===== src/rtl/fifo_push_arbiter.sv =====
// Round-robin arbiter for a shared FIFO push port; multi-beat packets hold the grant until their last beat.
// Purely combinational datapath: the handshake, push and data all happen in the same cycle.
//
// state  | meaning
// IDLE   | arbitrating; candidate is the first valid requester at or after rr_ptr_q
// LOCKED | a packet is in flight; owner_q keeps the grant until its last beat transfers
module fifo_push_arbiter #(
    parameter int NREQ  = 4,
    parameter int WIDTH = 64,
    parameter int IW    = $clog2(NREQ)
) (
    input  logic                  clk,
    input  logic                  rst,
    input  logic [NREQ-1:0]       req_valid,
    input  logic [NREQ*WIDTH-1:0] req_data,
    input  logic [NREQ-1:0]       req_last,
    output logic [NREQ-1:0]       req_ready,
    output logic                  fifo_push,
    output logic [WIDTH-1:0]      fifo_din,
    input  logic                  fifo_full,
    output logic [IW-1:0]         grant_id,
    output logic                  locked
);

    typedef enum logic {IDLE = 1'b0, LOCKED = 1'b1} lock_t;

    lock_t           lock_q, lock_d;
    logic [IW-1:0]   owner_q, owner_d;
    logic [IW-1:0]   rr_ptr_q, rr_ptr_d;
    logic [IW-1:0]   search_cand;
    logic [IW-1:0]   cand;
    logic            cand_last;
    logic            xfer;

    function automatic logic [IW-1:0] wrap_inc(input logic [IW-1:0] x);
        return (x == IW'(NREQ - 1)) ? '0 : x + 1'b1;
    endfunction

    // Rotate the valids so bit 0 is the pointer position, then take the nearest set bit.
    always_comb begin
        logic [2*NREQ-1:0] rot;
        logic [IW-1:0]     off;
        logic [IW:0]       sum;
        rot = {req_valid, req_valid} >> rr_ptr_q;
        off = '0;
        for (int k = NREQ - 1; k >= 0; k--) begin
            if (rot[k]) off = IW'(k);
        end
        sum = {1'b0, rr_ptr_q} + {1'b0, off};
        if (sum >= (IW+1)'(NREQ)) sum = sum - (IW+1)'(NREQ);
        search_cand = sum[IW-1:0];
    end

    assign cand = (lock_q == LOCKED) ? owner_q : search_cand;

    always_comb begin
        fifo_din  = '0;
        cand_last = 1'b0;
        req_ready = '0;
        for (int i = 0; i < NREQ; i++) begin
            if (cand == IW'(i)) begin
                fifo_din     = req_data[i*WIDTH +: WIDTH];
                cand_last    = req_last[i];
                req_ready[i] = !rst && !fifo_full && ((lock_q == LOCKED) || req_valid[i]);
            end
        end
    end

    assign xfer      = |(req_valid & req_ready);
    assign fifo_push = xfer;
    assign grant_id  = rst ? '0 : cand;
    assign locked    = (lock_q == LOCKED);

    always_comb begin
        lock_d   = lock_q;
        owner_d  = owner_q;
        rr_ptr_d = rr_ptr_q;
        case (lock_q)
            IDLE: begin
                if (xfer) begin
                    if (cand_last) begin
                        rr_ptr_d = wrap_inc(cand);
                    end else begin
                        lock_d  = LOCKED;
                        owner_d = cand;
                    end
                end
            end
            LOCKED: begin
                if (xfer && cand_last) begin
                    lock_d   = IDLE;
                    rr_ptr_d = wrap_inc(owner_q);
                end
            end
            default: lock_d = IDLE;
        endcase
    end

    always_ff @(posedge clk or posedge rst) begin
        if (rst) begin
            lock_q   <= IDLE;
            owner_q  <= '0;
            rr_ptr_q <= '0;
        end else begin
            lock_q   <= lock_d;
            owner_q  <= owner_d;
            rr_ptr_q <= rr_ptr_d;
        end
    end

endmodule


===== config.mk =====
export PLATFORM = asap7
export DESIGN_NAME = fifo_push_arbiter
export DESIGN_NICKNAME = d
export VERILOG_FILES = /design/src/rtl/fifo_push_arbiter.sv
export SDC_FILE = /design/constraint.sdc
export NUM_CORES = 1
export LEC_CHECK = 0
export BUFFER_PORTS_ARGS = -buffer_cell BUFx2_ASAP7_75t_R
export CORE_MARGIN = 1.5
export CORE_UTILIZATION = 36
export CORNER = TC
export DETAILED_ROUTE_END_ITERATION = 7
export GPL_TIMING_DRIVEN = 1
export HOLD_SLACK_MARGIN = 6.0
export PLACE_DENSITY = 0.78
export SETUP_SLACK_MARGIN = 15.0
export SLEW_MARGIN = 20
export SYNTH_ARGS = -nofsm -noshare
export SYNTH_HDL_FRONTEND = slang
export SYNTH_SLANG_ARGS = --single-unit

===== constraint.sdc =====
# times in ps, capacitances in fF
create_clock -name clk -period 320 [get_ports clk]
set_input_delay 16 -clock clk [delete_from_list [all_inputs] [get_ports clk]]
set_output_delay 16 -clock clk [all_outputs]
set_load 1 [all_outputs]

===== asap7_excerpts/config.mk =====
# Excerpt of asap7/config.mk
# The design's config.mk overrides what is set with ?=.
export DONT_USE_CELLS          = *x1p*_ASAP7* *xp*_ASAP7*
export DONT_USE_CELLS          += SDF* ICG*
export IO_PLACER_H             ?= M4
export IO_PLACER_V             ?= M5
export PLACE_DENSITY ?= 0.60
export MIN_ROUTING_LAYER       ?= M2
export MIN_CLK_ROUTING_LAYER   ?= M4
export MAX_ROUTING_LAYER       ?= M7

===== asap7_excerpts/tech.lef =====
# Excerpt of asap7/lef/asap7_tech_1x_201209.lef
LAYER M1
  TYPE ROUTING ;
  DIRECTION VERTICAL ;
  PITCH 0.036 ;
  WIDTH 0.018 ;
END M1
LAYER M2
  TYPE ROUTING ;
  DIRECTION HORIZONTAL ;
  WIDTH 0.018 ;
  PITCH 0.045 0.036 ;
END M2
LAYER M3
  TYPE ROUTING ;
  DIRECTION VERTICAL ;
  PITCH 0.036 ;
  WIDTH 0.018 ;
END M3
LAYER M4
  TYPE ROUTING ;
  DIRECTION HORIZONTAL ;
  PITCH 0.048 ;
  WIDTH 0.024 ;
END M4
LAYER M5
  TYPE ROUTING ;
  DIRECTION VERTICAL ;
  PITCH 0.048 ;
  WIDTH 0.024 ;
END M5
LAYER M6
  TYPE ROUTING ;
  DIRECTION HORIZONTAL ;
  PITCH 0.064 ;
  WIDTH 0.032 ;
END M6
LAYER M7
  TYPE ROUTING ;
  DIRECTION VERTICAL ;
  PITCH 0.064 ;
  WIDTH 0.032 ;
  TYPE ROUTING ;
  DIRECTION VERTICAL ;
END M7
# Excerpt of asap7/lef/asap7sc7p5t_28_R_1x_220121a.lef
SITE asap7sc7p5t
  CLASS CORE ;
  SIZE 0.054 BY 0.270 ;
END asap7sc7p5t

===== asap7_excerpts/setRC.tcl =====
# Excerpt of asap7/setRC.tcl
# kohm/um and fF/um, for estimates until the routed wires are extracted.
set_layer_rc -layer M2 -resistance 4.62311E-02 -capacitance 1.84542E-01
set_layer_rc -layer M3 -resistance 3.63251E-02 -capacitance 1.53955E-01
set_layer_rc -layer M4 -resistance 2.03083E-02 -capacitance 1.89434E-01
set_layer_rc -layer M5 -resistance 1.93005E-02 -capacitance 1.71593E-01
set_layer_rc -layer M6 -resistance 1.18619E-02 -capacitance 1.76146E-01
set_layer_rc -layer M7 -resistance 1.25311E-02 -capacitance 1.47030E-01
set_wire_rc -signal -resistance 3.23151E-02 -capacitance 1.73323E-01
set_wire_rc -clock -resistance 5.13971E-02 -capacitance 1.44549E-01

===== asap7_excerpts/cells.lib =====
/* Parts of the Liberty data used for synthesis and timing (excerpt, values as in the source).
   Cells: for some kinds of gate, the type with the most total area after synthesis (run 1). It also
   covers part of the worst setup path after layout (run 1). Some of that path's arcs have their
   delay table, in full. Of an arc's conditions, only those that set its delay on the path are kept.
   Units and nominal conditions, the same in each file, are given once. Other cells, attributes and
   tables are omitted. */
/* asap7/lib/NLDM/asap7sc7p5t_AO_RVT_TT_nldm_211120.lib.gz */
library (asap7sc7p5t_AO_RVT_TT_nldm_211120) {
  delay_model : table_lookup;
  capacitive_load_unit (1,ff);
  leakage_power_unit : "1pW";
  time_unit : "1ps";
  voltage_unit : "1V";
  nom_temperature : 25;
  nom_voltage : 0.7;
  operating_conditions (PVT_0P7V_25C) {
    process : 1;
    temperature : 25;
    voltage : 0.7;
  }
  lu_table_template (delay_template_7x7_x1) {
    variable_1 : input_net_transition;
    variable_2 : total_output_net_capacitance;
  }
  cell (AO21x1_ASAP7_75t_R) {
    area : 0.08748;
    leakage_power () {
      value : 121.333;
    }
    pin (Y) {
      direction : output;
      function : "(A1 * A2) + (B)";
      timing () {
        related_pin : "B";
        timing_sense : positive_unate;
        timing_type : combinational;
        when : "(!A1 * A2)";
        cell_fall (delay_template_7x7_x1) {
          index_1 ("5, 10, 20, 40, 80, 160, 320");
          index_2 ("0.72, 1.44, 2.88, 5.76, 11.52, 23.04, 46.08");
          values ( \
            "20.81, 23.8612, 29.1279, 38.7999, 57.5879, 94.9455, 169.559", \
            "22.0584, 25.1099, 30.3734, 40.0511, 58.8442, 96.2096, 170.819", \
            "24.6174, 27.6486, 32.9208, 42.6057, 61.4042, 98.7667, 173.379", \
            "28.9417, 32.0751, 37.433, 47.1668, 65.987, 103.329, 177.942", \
            "35.149, 38.4277, 43.9538, 53.8348, 72.8262, 110.203, 184.794", \
            "44.1108, 47.6239, 53.3742, 63.4855, 82.4563, 120.003, 194.66", \
            "57.3373, 61.3034, 67.5283, 77.9373, 96.9572, 134.506, 209.271" \
          );
        }
      }
    }
    pin (A1) {
      direction : input;
      capacitance : 0.556025;
    }
    pin (A2) {
      direction : input;
      capacitance : 0.57002;
    }
    pin (B) {
      direction : input;
      capacitance : 0.570737;
    }
  }
}
/* asap7/lib/NLDM/asap7sc7p5t_INVBUF_RVT_TT_nldm_220122.lib.gz */
library (asap7sc7p5t_INVBUF_RVT_TT_nldm_211120) {
  cell (BUFx2_ASAP7_75t_R) {
    area : 0.0729;
    leakage_power () {
      value : 136.426;
    }
    pin (Y) {
      direction : output;
      function : "A";
    }
    pin (A) {
      direction : input;
      capacitance : 0.534279;
    }
  }
}
/* asap7/lib/NLDM/asap7sc7p5t_SIMPLE_RVT_TT_nldm_211120.lib.gz */
library (asap7sc7p5t_SIMPLE_RVT_TT_nldm_211120) {
  lu_table_template (delay_template_7x7_x1) {
    variable_1 : input_net_transition;
    variable_2 : total_output_net_capacitance;
  }
  cell (AND2x2_ASAP7_75t_R) {
    area : 0.08748;
    leakage_power () {
      value : 149.786;
    }
    pin (Y) {
      direction : output;
      function : "(A * B)";
    }
    pin (A) {
      direction : input;
      capacitance : 0.483326;
    }
    pin (B) {
      direction : input;
      capacitance : 0.526322;
    }
  }
  cell (NAND2x1_ASAP7_75t_R) {
    area : 0.08748;
    pin (Y) {
      direction : output;
      function : "(!A) + (!B)";
      timing () {
        related_pin : "B";
        timing_sense : negative_unate;
        timing_type : combinational;
        cell_fall (delay_template_7x7_x1) {
          index_1 ("5, 10, 20, 40, 80, 160, 320");
          index_2 ("0.72, 1.44, 2.88, 5.76, 11.52, 23.04, 46.08");
          values ( \
            "6.5223, 8.65977, 12.8212, 21.0656, 37.5115, 70.413, 136.198", \
            "8.14373, 10.2745, 14.4145, 22.6994, 39.1016, 72.107, 137.834", \
            "10.2158, 13.1088, 17.7457, 25.9856, 42.3784, 75.3163, 141.036", \
            "12.9037, 16.8992, 23.1671, 32.7547, 49.335, 82.1571, 147.899", \
            "15.9811, 21.3879, 30.0204, 43.0511, 62.8081, 95.4389, 161.352", \
            "19.2702, 26.6206, 38.4652, 56.308, 82.4591, 122.475, 188.335", \
            "21.6028, 31.7518, 47.6553, 72.2157, 108.6, 161.703, 241.635" \
          );
        }
      }
    }
    pin (A) {
      direction : input;
      capacitance : 0.990183;
    }
    pin (B) {
      direction : input;
      capacitance : 0.990331;
    }
  }
}

; ---- Word level (Yosys, flattened, before mapping)
; Index checks and enable logic that the tools add are counted.
[totals]
register_bits = 5
[op_classes]
n_addsub = 4
n_lt_le_gt_ge = 1
eq_ne = 7
shift = 1
muxes = 29
n_bitwise = 3
reduce_logical = 16
[ops]
columns = op, count
row1 = $mux 64, 4
row2 = $mux 2, 12
row3 = $mux 1, 11
row4 = $shr 8x2->4, 1
row5 = $eq 2x2->1 const B, 3
row6 = $logic_and 1x1->1, 6
row7 = $reduce_and 3->1, 2
row8 = $add 2x1->2 const B, 2
row9 = $and 4x4->4, 1
row10 = $logic_or 1x1->1, 4
row11 = $ne 2x2->1 const B, 2
row12 = $pmux 2 s2, 1
row13 = $reduce_or 4->1, 1
row14 = $add 2x2->3, 1
row15 = $ge 3x3->1 const B, 1
row16 = $eq 2x1->1 const B, 1
row17 = $logic_not 1->1, 2
row18 = $logic_not 2->1, 1
row19 = $ne 2x1->1 const B, 1
row20 = $not 1->1, 2
row21 = $pmux 1 s2, 1
row22 = $sub 2x1->2 const B, 1

; ---- Depth between registers and ports, before layout
; Gate-level depths: netlist (run 1).
[logic_depth]
word_depth = 17
mapped_depth = 11
ltp_nobuf = 8

; ---- Worst setup path before layout (run 1)
; No wires, ideal clock.
[synth_timing]
path_type = register to register
start = register rr_ptr_q[1]
end = register owner_q[1]
setup_time_ps = 26.0
t_arrival_ps = 308.7
slack_ps = -14.7
stages_incl_launch_ff = 10
period_less_slack_ps = 334.7
cell_sequence = DFFASRHQNx1 > INVx1 > AO22x1 > AO222x2 > OAI21x1 > AND4x1 > OR4x1 > BUFx6f > NAND3x1 > AOI21x1
[synth_via]
word_cells_on_any_way = 26
classes_between = add/sub (2) / order compare (1) / eq/ne (3) / shift (1) / mux (14) / bitwise (2) / reduce/logical (3)
[synth_rtl]
columns = item, line_no
row1 = "start, declared", 29  ; logic [IW-1:0] rr_ptr_q, rr_ptr_d;
row2 = "start signal, assigned", 107  ; rr_ptr_q <= rr_ptr_d;
row3 = $shr 8x2->4, 44  ; rot = {req_valid, req_valid} >> rr_ptr_q;
row4 = $mux 2 (4 in series), 47  ; if (rot[k]) off = IW'(k);
row5 = $add 2x2->3 *, 49  ; sum = {1'b0, rr_ptr_q} + {1'b0, off};
row6 = $ge 3x3->1 / $sub 2x1->2 (equally long branches), 50  ; if (sum >= (IW+1)'(NREQ)) sum = sum - (IW+1)'(NREQ);
row7 = $mux 2 *, 50
row8 = $mux 2 *, 54  ; assign cand = (lock_q == LOCKED) ? owner_q : search_cand;
row9 = $eq 2x1->1 (tied with other cells), 61  ; if (cand == IW'(i)) begin
row10 = $mux 1, 61
row11 = $and 4x4->4 *, 69  ; assign xfer = |(req_valid & req_ready);
row12 = $reduce_or 4->1 *, 69
row13 = named net fifo_push, 18  ; output logic fifo_push,
row14 = $reduce_and 3->1 (no source line) *, n/a
row15 = "end signal, assigned", 106  ; owner_q <= owner_d;
row16 = "end, declared", 28  ; logic [IW-1:0] owner_q, owner_d;
; Mark *: on every way through the listed nets, which the timed path passes. The rest lies on a longest branch.
; A chain may end at the register's enable or synchronous reset.

; ---- Worst setup path after layout (run 1)
[layout_timing]
start = register rr_ptr_q[1]
end = output port fifo_din[21]
[layout_via]
elab_chain_len = 14
word_cells_on_any_way = 18
classes_between = add/sub (2) / order compare (1) / eq/ne (3) / shift (1) / mux (10) / reduce/logical (1)
[layout_lines]
columns = item, line_no
row1 = $shr 8x2->4, 44
row2 = $mux 2 (4 in series), 47
row3 = $add 2x2->3 *, 49
row4 = $ge 3x3->1 / $sub 2x1->2 (equally long branches), 50
row5 = $mux 2 *, 50
row6 = $mux 2 *, 54
row7 = $logic_not 2->1, 61
row8 = $mux 64 (3 in series), 61
row9 = $mux 64 *, 61
row10 = "end, declared", 19  ; output logic [WIDTH-1:0] fifo_din,
; Every way passes the cells marked *; elsewhere a longest branch is shown, timed or not.

; ---- Cells and area after synthesis (run 1), for the excerpt's cell types
[synth_cell_usage]
columns = cell, count, total_area_um2
row1 = AND2x2, 198, 17.321
row2 = AO21x1, 198, 17.321
row3 = BUFx2, 44, 3.208
row4 = NAND2x1, 5, 0.437
row5 = types not in the excerpt (21), 56, 7.509
row6 = all cells, 501, 45.796

; ---- Cell delays on the worst setup path of the routed design (run 1)
; Extracted parasitics: loads include the wires, and delays are computed at the effective capacitance, not at the whole load.
[layout_path_start]
path_type = register to output
launch_clk_at_ps = 44.7
[layout_arcs]
columns = cell, arc, edge_in_out, wire_delay_in_ps, input_transition_ps, fanout, load_fF, cell_delay_ps, out_arrival_ps
row1 = DFFASRHQNx1, CLK->QN, rise->rise, 0.0, 11.0, 4, 3.23, 68.7, 113.4
row2 = NAND2x1, B->Y, rise->fall, 0.2, 42.8, 1, 0.64, 12.6, 126.2
row3 = AO21x1, A2->Y, fall->fall, 0.0, 14.4, 2, 1.32, 24.1, 150.4
row4 = AO21x1, A2->Y, fall->fall, 0.1, 14.5, 2, 1.63, 25.3, 175.8
row5 = AO31x2, A3->Y, fall->fall, 0.1, 16.0, 3, 3.80, 27.8, 203.8
row6 = BUFx6f, A->Y, fall->fall, 0.5, 17.9, 2, 5.15, 22.0, 226.2
row7 = BUFx12f, A->Y, fall->fall, 0.4, 11.1, 21, 19.49, 20.8, 247.4
row8 = AND2x4, B->Y, fall->fall, 7.2, 29.3, 1, 0.68, 24.1, 278.7
row9 = AO21x1, B->Y, fall->fall, 0.1, 6.6, 1, 0.56, 20.5, 299.3
row10 = AND2x2, B->Y, fall->fall, 0.0, 8.7, 1, 0.69, 18.6, 317.9
row11 = AO21x1, B->Y, fall->fall, 0.1, 7.5, 1, 1.52, 24.7, 342.7
row12 = BUFx3, A->Y, fall->fall, 0.3, 15.4, 1, 1.30, 20.1, 363.1
[layout_capture]
t_arrival_ps = 363.2
t_required_ps = 304.0
slack_ps = -59.2

==> reports/results.md, run 1 <==
| Item | Value | Unit |
|:---|:---|:---|
| Max_cap viols | 0 | - |
| Amount of wire on M3 after detailed routing | 847 | um |
| Total design power | 1.909 | mW |
| Ratio of cells with drive above 1 in the final layout | 72.02 | % |
| IO Port Bufs | 338 | - |
| Post-Syn Area per Cell | 0.09141 | sq um |
| Setup repair after global routing missed its margin | true | - |
| DIE WIDTH | 14.28 | um |
| Most common cell after layout, fill and taps aside | BUFx2_ASAP7_75t_R | - |
| Number of endpoints failing setup at the final stage | 74 | - |
| Post-route setup slack | -59.24 | ps |
| Inserted Diodes | 0 | - |
| Placement-stage worst setup slack | -27.50 | ps |
| Clock Tree Buf Depth | 2 | - |
| F_max | 2.637 | GHz |
| Clock tree from TritonCTS | built | - |
| Filler cells | 701 | - |
| Cts bufs inserted | 3 | - |
| Placed instance area | 73.24 | sq um |
| Most frequent cells in the layout | BUFx2_ASAP7_75t_R (286), AO21x1_ASAP7_75t_R (198), AND2x2_ASAP7_75t_R (177), BUFx3_ASAP7_75t_R (85), AND2x4_ASAP7_75t_R (21) | - |
| Cell area after layout | 80.89 | sq um |
| Reported leakage power | 82.80 | nW |
| Critical path startpoint category | register | - |
| Fin crit share | 118.5 | % |
| M4 wire length | 307 | um |
| Violations in the final reports | negative setup slack | - |
| Maximum vdd ir drop | 12.11 | mV |
| Clock transition at the registers of the reported paths | 11 | ps |
| Count of cell types in the netlist | 25 | - |
| Weighted congestion reported at the end of routability-driven placement | 0.5468 | - |
| Worst min path class | input pin to asynchronous set/reset pin | - |
| Total number of yosys warnings | 1 | - |
| Layout Skew | 0.8992 | ps |
| Final TNS setup | -3713 | ps |
| Number of nets with antenna violations after detailed routing | 0 | - |
| FF+latch count, synth | 5 | - |
| Total core area | 124.3 | sq um |
| Number of remaining DRC errors | 0 | - |
| Required time reported for the critical path endpoint | 304 | ps |
| Insertion delay of the later-clocked pin in the worst-skew pair | 45 | ps |
| Wire length on M2 | 695 | um |
| Final core utilization | 65.06 | % |
| Portion of the post-synthesis area used by sequential elements | 4.139 | % |
| Cell count after synthesis | 501 | - |
| Height of the chip | 14.28 | um |
| Initial Util | 36.83 | % |
| Cell chosen for the clock root | BUFx4_ASAP7_75t_R | - |
| Worst Tran Pin Value | 81.63 | ps |
| Violation count after the first detailed-route iteration | 177 | - |
| Remaining max-slew budget at the tightest pin | 74.49 | % |
| Outcome | finished, violations left | - |
| Overflow after GRT | 0 | - |
| Nature of the critical path endpoint | output pin | - |
| Arrival time worst endpoint | 363 | ps |
| Total number of nets in the final design | 1133 | - |
| Via density per instance | 6.620 | - |
| Vias in the first global route | 5753 | - |
| Critical path class | register to output pin | - |
| Shortest period the worst path allows | 379.2 | ps |
| GRT Total Usage | 11.50 | % |
| Global-route wire length before repair | 3055 | um |
| HPWL after detailed placement | 1674 | um |
| Worst Hold Margin | 18.77 | ps |
| Maximum number of pins on one net before global-route repair | 62 | - |
| Number of H-tree levels | 1 | - |
| Final count of hold timing violations | 0 | - |
| Number of instances in the placed design | 913 | - |
| Die Area | 203.9 | sq um |
| Wire length after detailed routing | 2115 | um |
| # IOs | 339 | - |
| Final slew viol count | 0 | - |
| Number of core rows | 41 | - |
| Number of sinks handled by clock tree synthesis | 5 | - |
| Highest fanout seen on the critical path | 21 | - |
| DR vias | 6269 | - |
| Cell area power density | 23600 | nW/um^2 |
| Final Non-Filler Cells | 947 | - |
| Cell Area, Synth | 45.80 | sq um |
| Layout overhead on the synthesized area | 76.63 | % |
| Length of the first detailed-routing pass in iterations | 3 | - |
| Routed wire length per instance | 2.233 | um |
power by group:
group	internal, mW	switching, mW
Sequential	0.0322	0.00815
Combinational	1.11	0.732
Clock	0.0197	0.00747
flip-flops by register name (all words and copies together), names as in the netlist:
| signal | cells |
|---|---|
| locked | 1 |
| owner_q | 2 |
| rr_ptr_q | 2 |
kinds of logic (layout without fill, tap and decap cells):
logic type	after synthesis	count (layout)	synth area share [%]
AO/OA/AOI/OAI	221	221	44.73
XOR/XNOR	1	1	0.3502
buffers and inverters	53	413	8.309
flip-flops	5	5	4.139
other	1	5	0.09551
AND/OR/NAND/NOR	220	220	42.38
repair_timing:
item                       in CTS  in global routing
hold endpoints to repair        5                  0
setup buffers                  12                  5
setup endpoints to repair      75                 75
resized for setup              94                 32
hold buffers                    2                  0
gates cloned                    7                  4
pin swaps                       7                  5
path summary, 6_finish.rpt:
kind | cells past startpoint | slack, ps | startpoint | to
worst max register to register | 10 | -36 | rr_ptr_q[1] | rr_ptr_q[1]
worst max-delay path | 11 | -59 | rr_ptr_q[1] | fifo_din[21]
min in group clk | 5 | 43 | req_last[3] | owner_q[0]
worst min-delay path | 4 | 19 | rst | owner_q[1]
max in group asynchronous | 4 | 287 | rst | locked
worst min register to register | 1 | 62 | owner_q[0] | owner_q[0]
cells in the mapped netlist, drive strengths merged:
library cell | number | area [sq um]
AO211 | 2 | 0.4666
NOR2 | 2 | 0.1750
BUF | 46 | 3.499
DFFASRHQN | 5 | 1.895
OR4 | 1 | 0.1021
AO31 | 1 | 0.2333
XNOR2 | 1 | 0.1604
OA21 | 5 | 0.5103
OAI21 | 1 | 0.1166
AO21 | 198 | 17.32
AND2 | 198 | 17.32
INV | 7 | 0.3062
TIEHI | 1 | 0.04374
AO32 | 2 | 0.2333
AND3 | 6 | 0.5249
AO222 | 1 | 0.1750
NAND2 | 5 | 0.4374
OA31 | 1 | 0.2187
OA211 | 2 | 0.2333
AOI21 | 5 | 0.5832
AO22 | 3 | 0.3937
OR2 | 2 | 0.1750
NAND3 | 1 | 0.1604
AND4 | 5 | 0.5103
critical path: stages (launching register included):
cell and delay [ps]:
DFFASRHQNx1_ASAP7_75t_R 69, NAND2x1_ASAP7_75t_R 13, AO21x1_ASAP7_75t_R 24, AO21x1_ASAP7_75t_R 25, AO31x2_ASAP7_75t_R 28, BUFx6f_ASAP7_75t_R 22
BUFx12f_ASAP7_75t_R 21, AND2x4_ASAP7_75t_R 24, AO21x1_ASAP7_75t_R 21, AND2x2_ASAP7_75t_R 19, AO21x1_ASAP7_75t_R 25, BUFx3_ASAP7_75t_R 20
routing by layer:
metal	GRT usage, %	part of all wire (%)	up-vias
M7	0	0	-
M6	0	0	0
M5	8.419	13	2
M4	5.173	15	213
M3	19.67	40	601
M2	23.93	33	3026
M1	-	-	2427
area by class of cell:
class	count	area, sq um	area share (%)
multi-input combinational	442	41.47	51.26
timing repair buffer	402	34.23	42.32
tap	82	2.391	2.956
sequential	5	1.895	2.343
clock buffer	4	0.3791	0.4686
inverter	7	0.3062	0.3785
tie	5	0.2187	0.2704
Power figures use the tool's default switching activity.
==> run 2, diff against run 1 <==
--- a/config.mk
+++ b/config.mk
@@ -5,14 +5,14 @@
 export SDC_FILE = /design/constraint.sdc
 export NUM_CORES = 1
 export LEC_CHECK = 0
-export BUFFER_PORTS_ARGS = -buffer_cell BUFx2_ASAP7_75t_R
 export CORE_MARGIN = 1.5
-export CORE_UTILIZATION = 36
+export CORE_UTILIZATION = 55
 export CORNER = TC
 export DETAILED_ROUTE_END_ITERATION = 7
+export DONT_BUFFER_PORTS = 1
 export GPL_TIMING_DRIVEN = 1
 export HOLD_SLACK_MARGIN = 6.0
-export PLACE_DENSITY = 0.78
+export PLACE_DENSITY_LB_ADDON = 0.05
 export SETUP_SLACK_MARGIN = 15.0
 export SLEW_MARGIN = 20
 export SYNTH_ARGS = -nofsm -noshare
==> run 2 against run 1 <==
The flow still finishes with violations (negative setup slack). Via count decreased by 24%. Critical endpoint is now fifo_din[28]. Hold slack got worse by 9.8 ps. Wire length down 12%. Core utilization is 0.56 points higher. Register-to-register slack improved by 8 ps. Fmax up 3.5%. Sequential share of layout area increased by 1.2 points. First-iteration DRC count shrank 46%. Final cell count decreased by 39%. Count of clock-buffer cells in the layout is the same. Largest cell class unchanged. Worst setup slack improved by 13 ps. Non-clock buffer count is 352 lower.
==> reports/results.md, run 2 (synthesized netlist as in run 1, its figures left out) <==
| Item | Value | Unit | vs previous |
|:---|:---|:---|:---|
| Outcome | finished, violations left | - |  |
| Violations in the final reports | negative setup slack | - |  |
| Shortest period the worst path allows | 366.4 | ps | -12.81 ps |
| Post-route setup slack | -46.43 | ps | +12.81 ps |
| Overflow after GRT | 0 | - | unchanged |
| Number of endpoints failing setup at the final stage | 73 | - | -1.4% |
| Number of cells traversed by the worst register-to-register path | 10 | - | unchanged |
| Cell chosen for the clock root | BUFx2_ASAP7_75t_R | - |  |
| Wire length after detailed routing | 1862 | um | -12% |
| Highest fanout seen on the critical path | 7 | - | -67% |
| Fin crit share | 114.5 | % | -4.0 points |
| Layout overhead on the synthesized area | 15.82 | % |  |
| Required time reported for the critical path endpoint | 304 | ps | about the same |
| Height of the chip | 12.12 | um | -15% |
| Worst Tran Pin Value | 71.66 | ps | -9.967 ps |
| Arrival time worst endpoint | 350 | ps | -13 ps |
| Die Area | 147.0 | sq um | -28% |
| Maximum number of pins on one net before global-route repair | 45 | - | -27% |
| Placed instance area | 47.46 | sq um | -35% |
| Ratio of cells with drive above 1 in the final layout | 53.11 | % | -19 points |
| Critical path class | register to output pin | - |  |
| Violation count after the first detailed-route iteration | 96 | - | -46% |
| Number of core rows | 33 | - | -20% |
| Cts bufs inserted | 3 | - | unchanged |
| Total core area | 80.83 | sq um | -35% |
| Total number of nets in the final design | 782 | - | -31% |
| Nature of the critical path endpoint | output pin | - |  |
| Inserted Diodes | 0 | - | unchanged |
| Number of H-tree levels | 1 | - | unchanged |
| Number of nets with antenna violations after detailed routing | 0 | - | unchanged |
| Critical path startpoint category | register | - |  |
| Wire length on M2 | 508 | um | -27% |
| M4 wire length | 394 | um | +28% |
| Final count of hold timing violations | 0 | - | unchanged |
| GRT Total Usage | 13.02 | % | +1.5 points |
| Insertion delay of the later-clocked pin in the worst-skew pair | 36 | ps | -9 ps |
| Clock Tree Buf Depth | 2 | - | unchanged |
| Number of remaining DRC errors | 0 | - | unchanged |
| # IOs | 339 | - | unchanged |
| Vias in the first global route | 4287 | - | -25% |
| Layout Skew | 1.712 | ps | +0.8131 ps |
| Max_cap viols | 0 | - | unchanged |
| Number of sinks handled by clock tree synthesis | 5 | - | unchanged |
| Remaining max-slew budget at the tightest pin | 77.61 | % | +3.1 points |
| Placement-stage worst setup slack | -11.64 | ps | +15.86 ps |
| Worst min path class | input pin to asynchronous set/reset pin | - |  |
| Length of the first detailed-routing pass in iterations | 3 | - | unchanged |
| Final slew viol count | 0 | - | unchanged |
| Global-route wire length before repair | 2454 | um | -20% |
| DIE WIDTH | 12.12 | um | -15% |
| Setup repair after global routing missed its margin | true | - |  |
| Weighted congestion reported at the end of routability-driven placement | 0.6027 | - | +10% |
| Most frequent cells in the layout | AO21x1_ASAP7_75t_R (197), AND2x2_ASAP7_75t_R (186), BUFx3_ASAP7_75t_R (15), BUFx6f_ASAP7_75t_R (14), AND2x4_ASAP7_75t_R (12) | - |  |
| Clock transition at the registers of the reported paths | 13 | ps | +2 ps |
| HPWL after detailed placement | 1485 | um | -11% |
| Amount of wire on M3 after detailed routing | 704 | um | -17% |
| IO Port Bufs | 0 | - | -100% |
| Via density per instance | 8.247 | - | +25% |
| F_max | 2.729 | GHz | +3.5% |
| Most common cell after layout, fill and taps aside | AO21x1_ASAP7_75t_R | - |  |
| Initial Util | 56.66 | % | +20 points |
| Routed wire length per instance | 3.210 | um | +44% |
| Cell area after layout | 53.04 | sq um | -34% |
| DR vias | 4783 | - | -24% |
| Clock tree from TritonCTS | built | - |  |
## run 2: changes by cell type in the layout (fill, tap and decap cells not counted), sizes merged
cell and change:
BUF -352, AO31 +1
## run 2: layer usage
layer,vias up,track usage (%),part of all wire (%)
M1,1728,-,-
M4,185,11.12,21
M6,0,0,0
M7,-,0,0
M2,2302,22.61,27
M3,568,21.52,38
M5,0,10.13,14
## run 2: worst max-delay path, cell delays in order, from the launching register on
cell and delay (ps):
DFFASRHQNx1_ASAP7_75t_R 63, BUFx3_ASAP7_75t_R 24, NAND2x1_ASAP7_75t_R 9, AO21x1_ASAP7_75t_R 24, AO21x2_ASAP7_75t_R 31, AO31x2_ASAP7_75t_R 29
BUFx6f_ASAP7_75t_R 24, BUFx12f_ASAP7_75t_R 18, AND2x4_ASAP7_75t_R 18, AO21x1_ASAP7_75t_R 25, AND2x2_ASAP7_75t_R 22, AO21x1_ASAP7_75t_R 24
## run 2: path summary, 6_finish.rpt
kind | end | start | slack [ps]
setup / recovery | fifo_din[28] | rr_ptr_q[1] | -46
hold / removal | owner_q[0] | rst | 9
setup reg to reg | rr_ptr_q[1] | rr_ptr_q[1] | -28
hold reg to reg | owner_q[0] | owner_q[0] | 62
max in group asynchronous | locked | rst | 294
min in group clk | owner_q[0] | req_last[3] | 33
## run 2: timing repair
item                                   4_1_cts  5_1_grt
gates cloned                                 0       15
setup buffers                                1        6
gates resized for setup                     13       46
pin swaps                                    5        3
endpoints found under the hold margin        5        0
setup endpoints to repair                   73       73
hold buffers                                 2        0
## run 2: per-stage QoR
stage | hold slack, ps | TNS (ps) | utilization, % | instances
after detailed placement | 12.77 | -107.2 | 58.71 | 552
after floorplan | 7.919 | -66.48 | - | 505
after global placement | 12.63 | -20.46 | 58.71 | 552
after CTS | 6.863 | -2573 | 60.17 | 559
after global routing | 9.204 | -3488 | 65.62 | 580
final | 8.928 | -2928 | 65.62 | 580
## run 2: cell type report
class	instances	area, sq um
Fill cell	499	27.79
Clock buffer	4	0.2916
Tie cell	5	0.2187
Tap cell	66	1.925
Sequential cell	5	1.895
Multi-Input combinational cell	443	41.19
Inverter	7	0.3062
Timing Repair Buffer	50	7.217
Power of run 2 is not shown: default switching activity piles up to over one toggle a cycle in this logic, so the estimate is an artifact.
==> run 3, diff against run 2 <==
--- a/config.mk
+++ b/config.mk
@@ -8,6 +8,7 @@
 export CORE_MARGIN = 1.5
 export CORE_UTILIZATION = 55
 export CORNER = TC
+export CTS_CLUSTER_SIZE = 10
 export DETAILED_ROUTE_END_ITERATION = 7
 export DONT_BUFFER_PORTS = 1
 export GPL_TIMING_DRIVEN = 1
==> constraint.sdc (replaced) <==
# times in ps, capacitances in fF
create_clock -name clk -period 400 [get_ports clk]
set_input_delay 20 -clock clk [delete_from_list [all_inputs] [get_ports clk]]
set_output_delay 20 -clock clk [all_outputs]
set_load 1 [all_outputs]
==> run 3 against run 2 <==
The flow now finishes without violations. Sequential cell count unchanged. Largest cell class unchanged. Non-clock buffer count fell by 33. Die area is the same. Clock skew increased by 0.18 ps. Highest routed layer unchanged.
==> reports/results.md, run 3 (synthesized netlist as in run 1, its figures left out) <==
| Item | Value | Unit | vs previous |
|:---|:---|:---|:---|
| Outcome | finished clean | - |  |
| GRT Total Usage | 12.90 | % | -0.13 points |
| Ratio of cells with drive above 1 in the final layout | 49.17 | % | -3.9 points |
| Layout Skew | 1.891 | ps | +0.1788 ps |
| Nature of the critical path endpoint | output pin | - |  |
| Most frequent cells in the layout | AO21x1_ASAP7_75t_R (198), AND2x2_ASAP7_75t_R (198), BUFx3_ASAP7_75t_R (10) | - |  |
| Number of sinks handled by clock tree synthesis | 5 | - | unchanged |
| Final count of hold timing violations | 0 | - | unchanged |
| Highest fanout seen on the critical path | 68 | - | +61 |
| Length of the first detailed-routing pass in iterations | 2 | - | -1 |
| Final slew viol count | 0 | - | unchanged |
| Insertion delay of the later-clocked pin in the worst-skew pair | 36 | ps | about the same |
| Inserted Diodes | 0 | - | unchanged |
| Remaining max-slew budget at the tightest pin | 70.89 | % | -6.7 points |
| Violation count after the first detailed-route iteration | 86 | - | -10% |
| Required time reported for the critical path endpoint | 380 | ps | +76 ps |
| Global-route wire length before repair | 2415 | um | -1.6% |
| Fin crit share | 98.15 | % |  |
| Startpoint of the most critical setup path | rr_ptr_q[1] | - |  |
| Number of endpoints failing setup at the final stage | 0 | - | -100% |
| Die Area | 147.0 | sq um | unchanged |
| Layout overhead on the synthesized area | 2.228 | % |  |
| Worst Tran Pin Value | 93.16 | ps | +21.50 ps |
| Final TNS setup | 0 | ps | +2928 ps |
| Total number of nets in the final design | 748 | - | -4.3% |
| Shortest period the worst path allows | 392.6 | ps |  |
| Filler cells | 527 | - | +5.6% |
| Number of core rows | 33 | - | unchanged |
| Max_cap viols | 0 | - | unchanged |
| Wire length on M2 | 441 | um | -13% |
| # IOs | 339 | - | unchanged |
| Via density per instance | 8.066 | - | -2.2% |
| DR vias | 4404 | - | -7.9% |
| Total core area | 80.83 | sq um | unchanged |
| Height of the chip | 12.12 | um | unchanged |
| Weighted congestion reported at the end of routability-driven placement | 0.5710 | - | -5.3% |
| Clock Tree Buf Depth | 2 | - | unchanged |
| Initial Util | 56.66 | % | unchanged |
| Arrival time worst endpoint | 373 | ps | +22 ps |
| Clock transition at the registers of the reported paths | 13 | ps | about the same |
| Number of H-tree levels | 1 | - | unchanged |
| Worst reg2reg startpoint | rr_ptr_q[1] | - |  |
| Vias in the first global route | 4134 | - | -3.6% |
| Storage cell area | 1.895 | sq um | unchanged |
| Cts bufs inserted | 3 | - | unchanged |
| IO Port Bufs | 0 | - | unchanged |
| Clock tree from TritonCTS | built | - |  |
| Number of nets with antenna violations after detailed routing | 0 | - | unchanged |
| Worst min path class | input pin to asynchronous set/reset pin | - |  |
| R2r endpoint | locked | - |  |
| Amount of wire on M3 after detailed routing | 592 | um | -16% |
| Number of cells traversed by the worst register-to-register path | 8 | - | -2 |
| Cell chosen for the clock root | BUFx2_ASAP7_75t_R | - |  |
| Number of remaining DRC errors | 0 | - | unchanged |
| Wire length after detailed routing | 1681 | um | -9.7% |
| F_max | 2.547 | GHz |  |
| FF-to-FF setup slack | 54 | ps | +83 ps |
| Overflow after GRT | 0 | - | unchanged |
| Routed wire length per instance | 3.079 | um | -4.1% |
| Multi-input gate area in the final layout | 40.07 | sq um | -2.7% |
| M4 wire length | 386 | um | -2.0% |
| HPWL after detailed placement | 1445 | um | -2.7% |
| Critical path class | register to output pin | - |  |
| Final core utilization | 57.92 | % | -7.7 points |
| DIE WIDTH | 12.12 | um | unchanged |
| CP endpoint | fifo_din[7] | - |  |
| Maximum number of pins on one net before global-route repair | 82 | - | +82% |
| Setup repair after global routing missed its margin | true | - |  |
| Critical path startpoint category | register | - |  |
[run 3: changes by cell type in the layout (fill, tap and decap cells not counted), moves of 3 or more]
cell                 delta
BUFx4_ASAP7_75t_R       -4
AND2x2_ASAP7_75t_R     +12
NAND2x2_ASAP7_75t_R     -3
BUFx6f_ASAP7_75t_R     -12
BUFx4f_ASAP7_75t_R      -3
AND2x4_ASAP7_75t_R     -12
BUFx12f_ASAP7_75t_R    -10
BUFx3_ASAP7_75t_R       -5
NAND2x1_ASAP7_75t_R     +3
[run 3: per-stage QoR]
step,setup WS (ps),cell area (sq um),cells,hold WS [ps]
2_1_floorplan,65.30,45.97,505,11.92
3_3_place_gp,42.80,45.68,537,15.00
3_5_place_dp,39.40,45.68,537,15.58
4_1_cts,16.54,46.20,543,6.937
5_1_grt,10.02,46.82,546,9.771
6_report,7.380,46.82,546,8.559
[run 3: layer usage]
metal	vias to the layer above	share of wire (%)	track usage, %
M1	1657	-	-
M2	2062	26	22.06
M3	494	35	19.95
M4	191	23	12.51
M5	0	16	10.71
M6	0	0	0
M7	-	0	0
[run 3: layout make-up]
cell class	count	share of cell area, %
well taps	66	4.111
repair buffers	17	4.485
tie cells	5	0.4671
multi-input cells	442	85.58
flip-flops and latches	5	4.049
clock buffers	4	0.6229
inverters	7	0.6851
[run 3: timing repair]
item | 4_1_cts | 5_1_grt
endpoints found under the setup margin | 15 | 64
pin swaps | 0 | 1
setup buffers | 0 | 3
endpoints found under the hold margin | 5 | 0
hold buffers | 2 | 0
gates resized for setup | 3 | 10
[run 3: worst max-delay path, cell delays in order (launching register included)]
cell	delay [ps]
DFFASRHQNx1_ASAP7_75t_R	77
NAND2x1_ASAP7_75t_R	14
AO21x1_ASAP7_75t_R	26
AO21x1_ASAP7_75t_R	28
AO31x2_ASAP7_75t_R	35
BUFx16f_ASAP7_75t_R	31
AND2x2_ASAP7_75t_R	36
AO21x1_ASAP7_75t_R	22
AND2x2_ASAP7_75t_R	19
AO21x1_ASAP7_75t_R	26
[run 3: worst min path at each step]
stage                        to  cells past startpoint
floorplan                locked                      1
global placement    rr_ptr_q[1]                      1
detailed placement  rr_ptr_q[1]                      1
CTS                 rr_ptr_q[1]                      3
global route        rr_ptr_q[1]                      3
finish              rr_ptr_q[1]                      3
Power of run 3 is left out for the same reason.
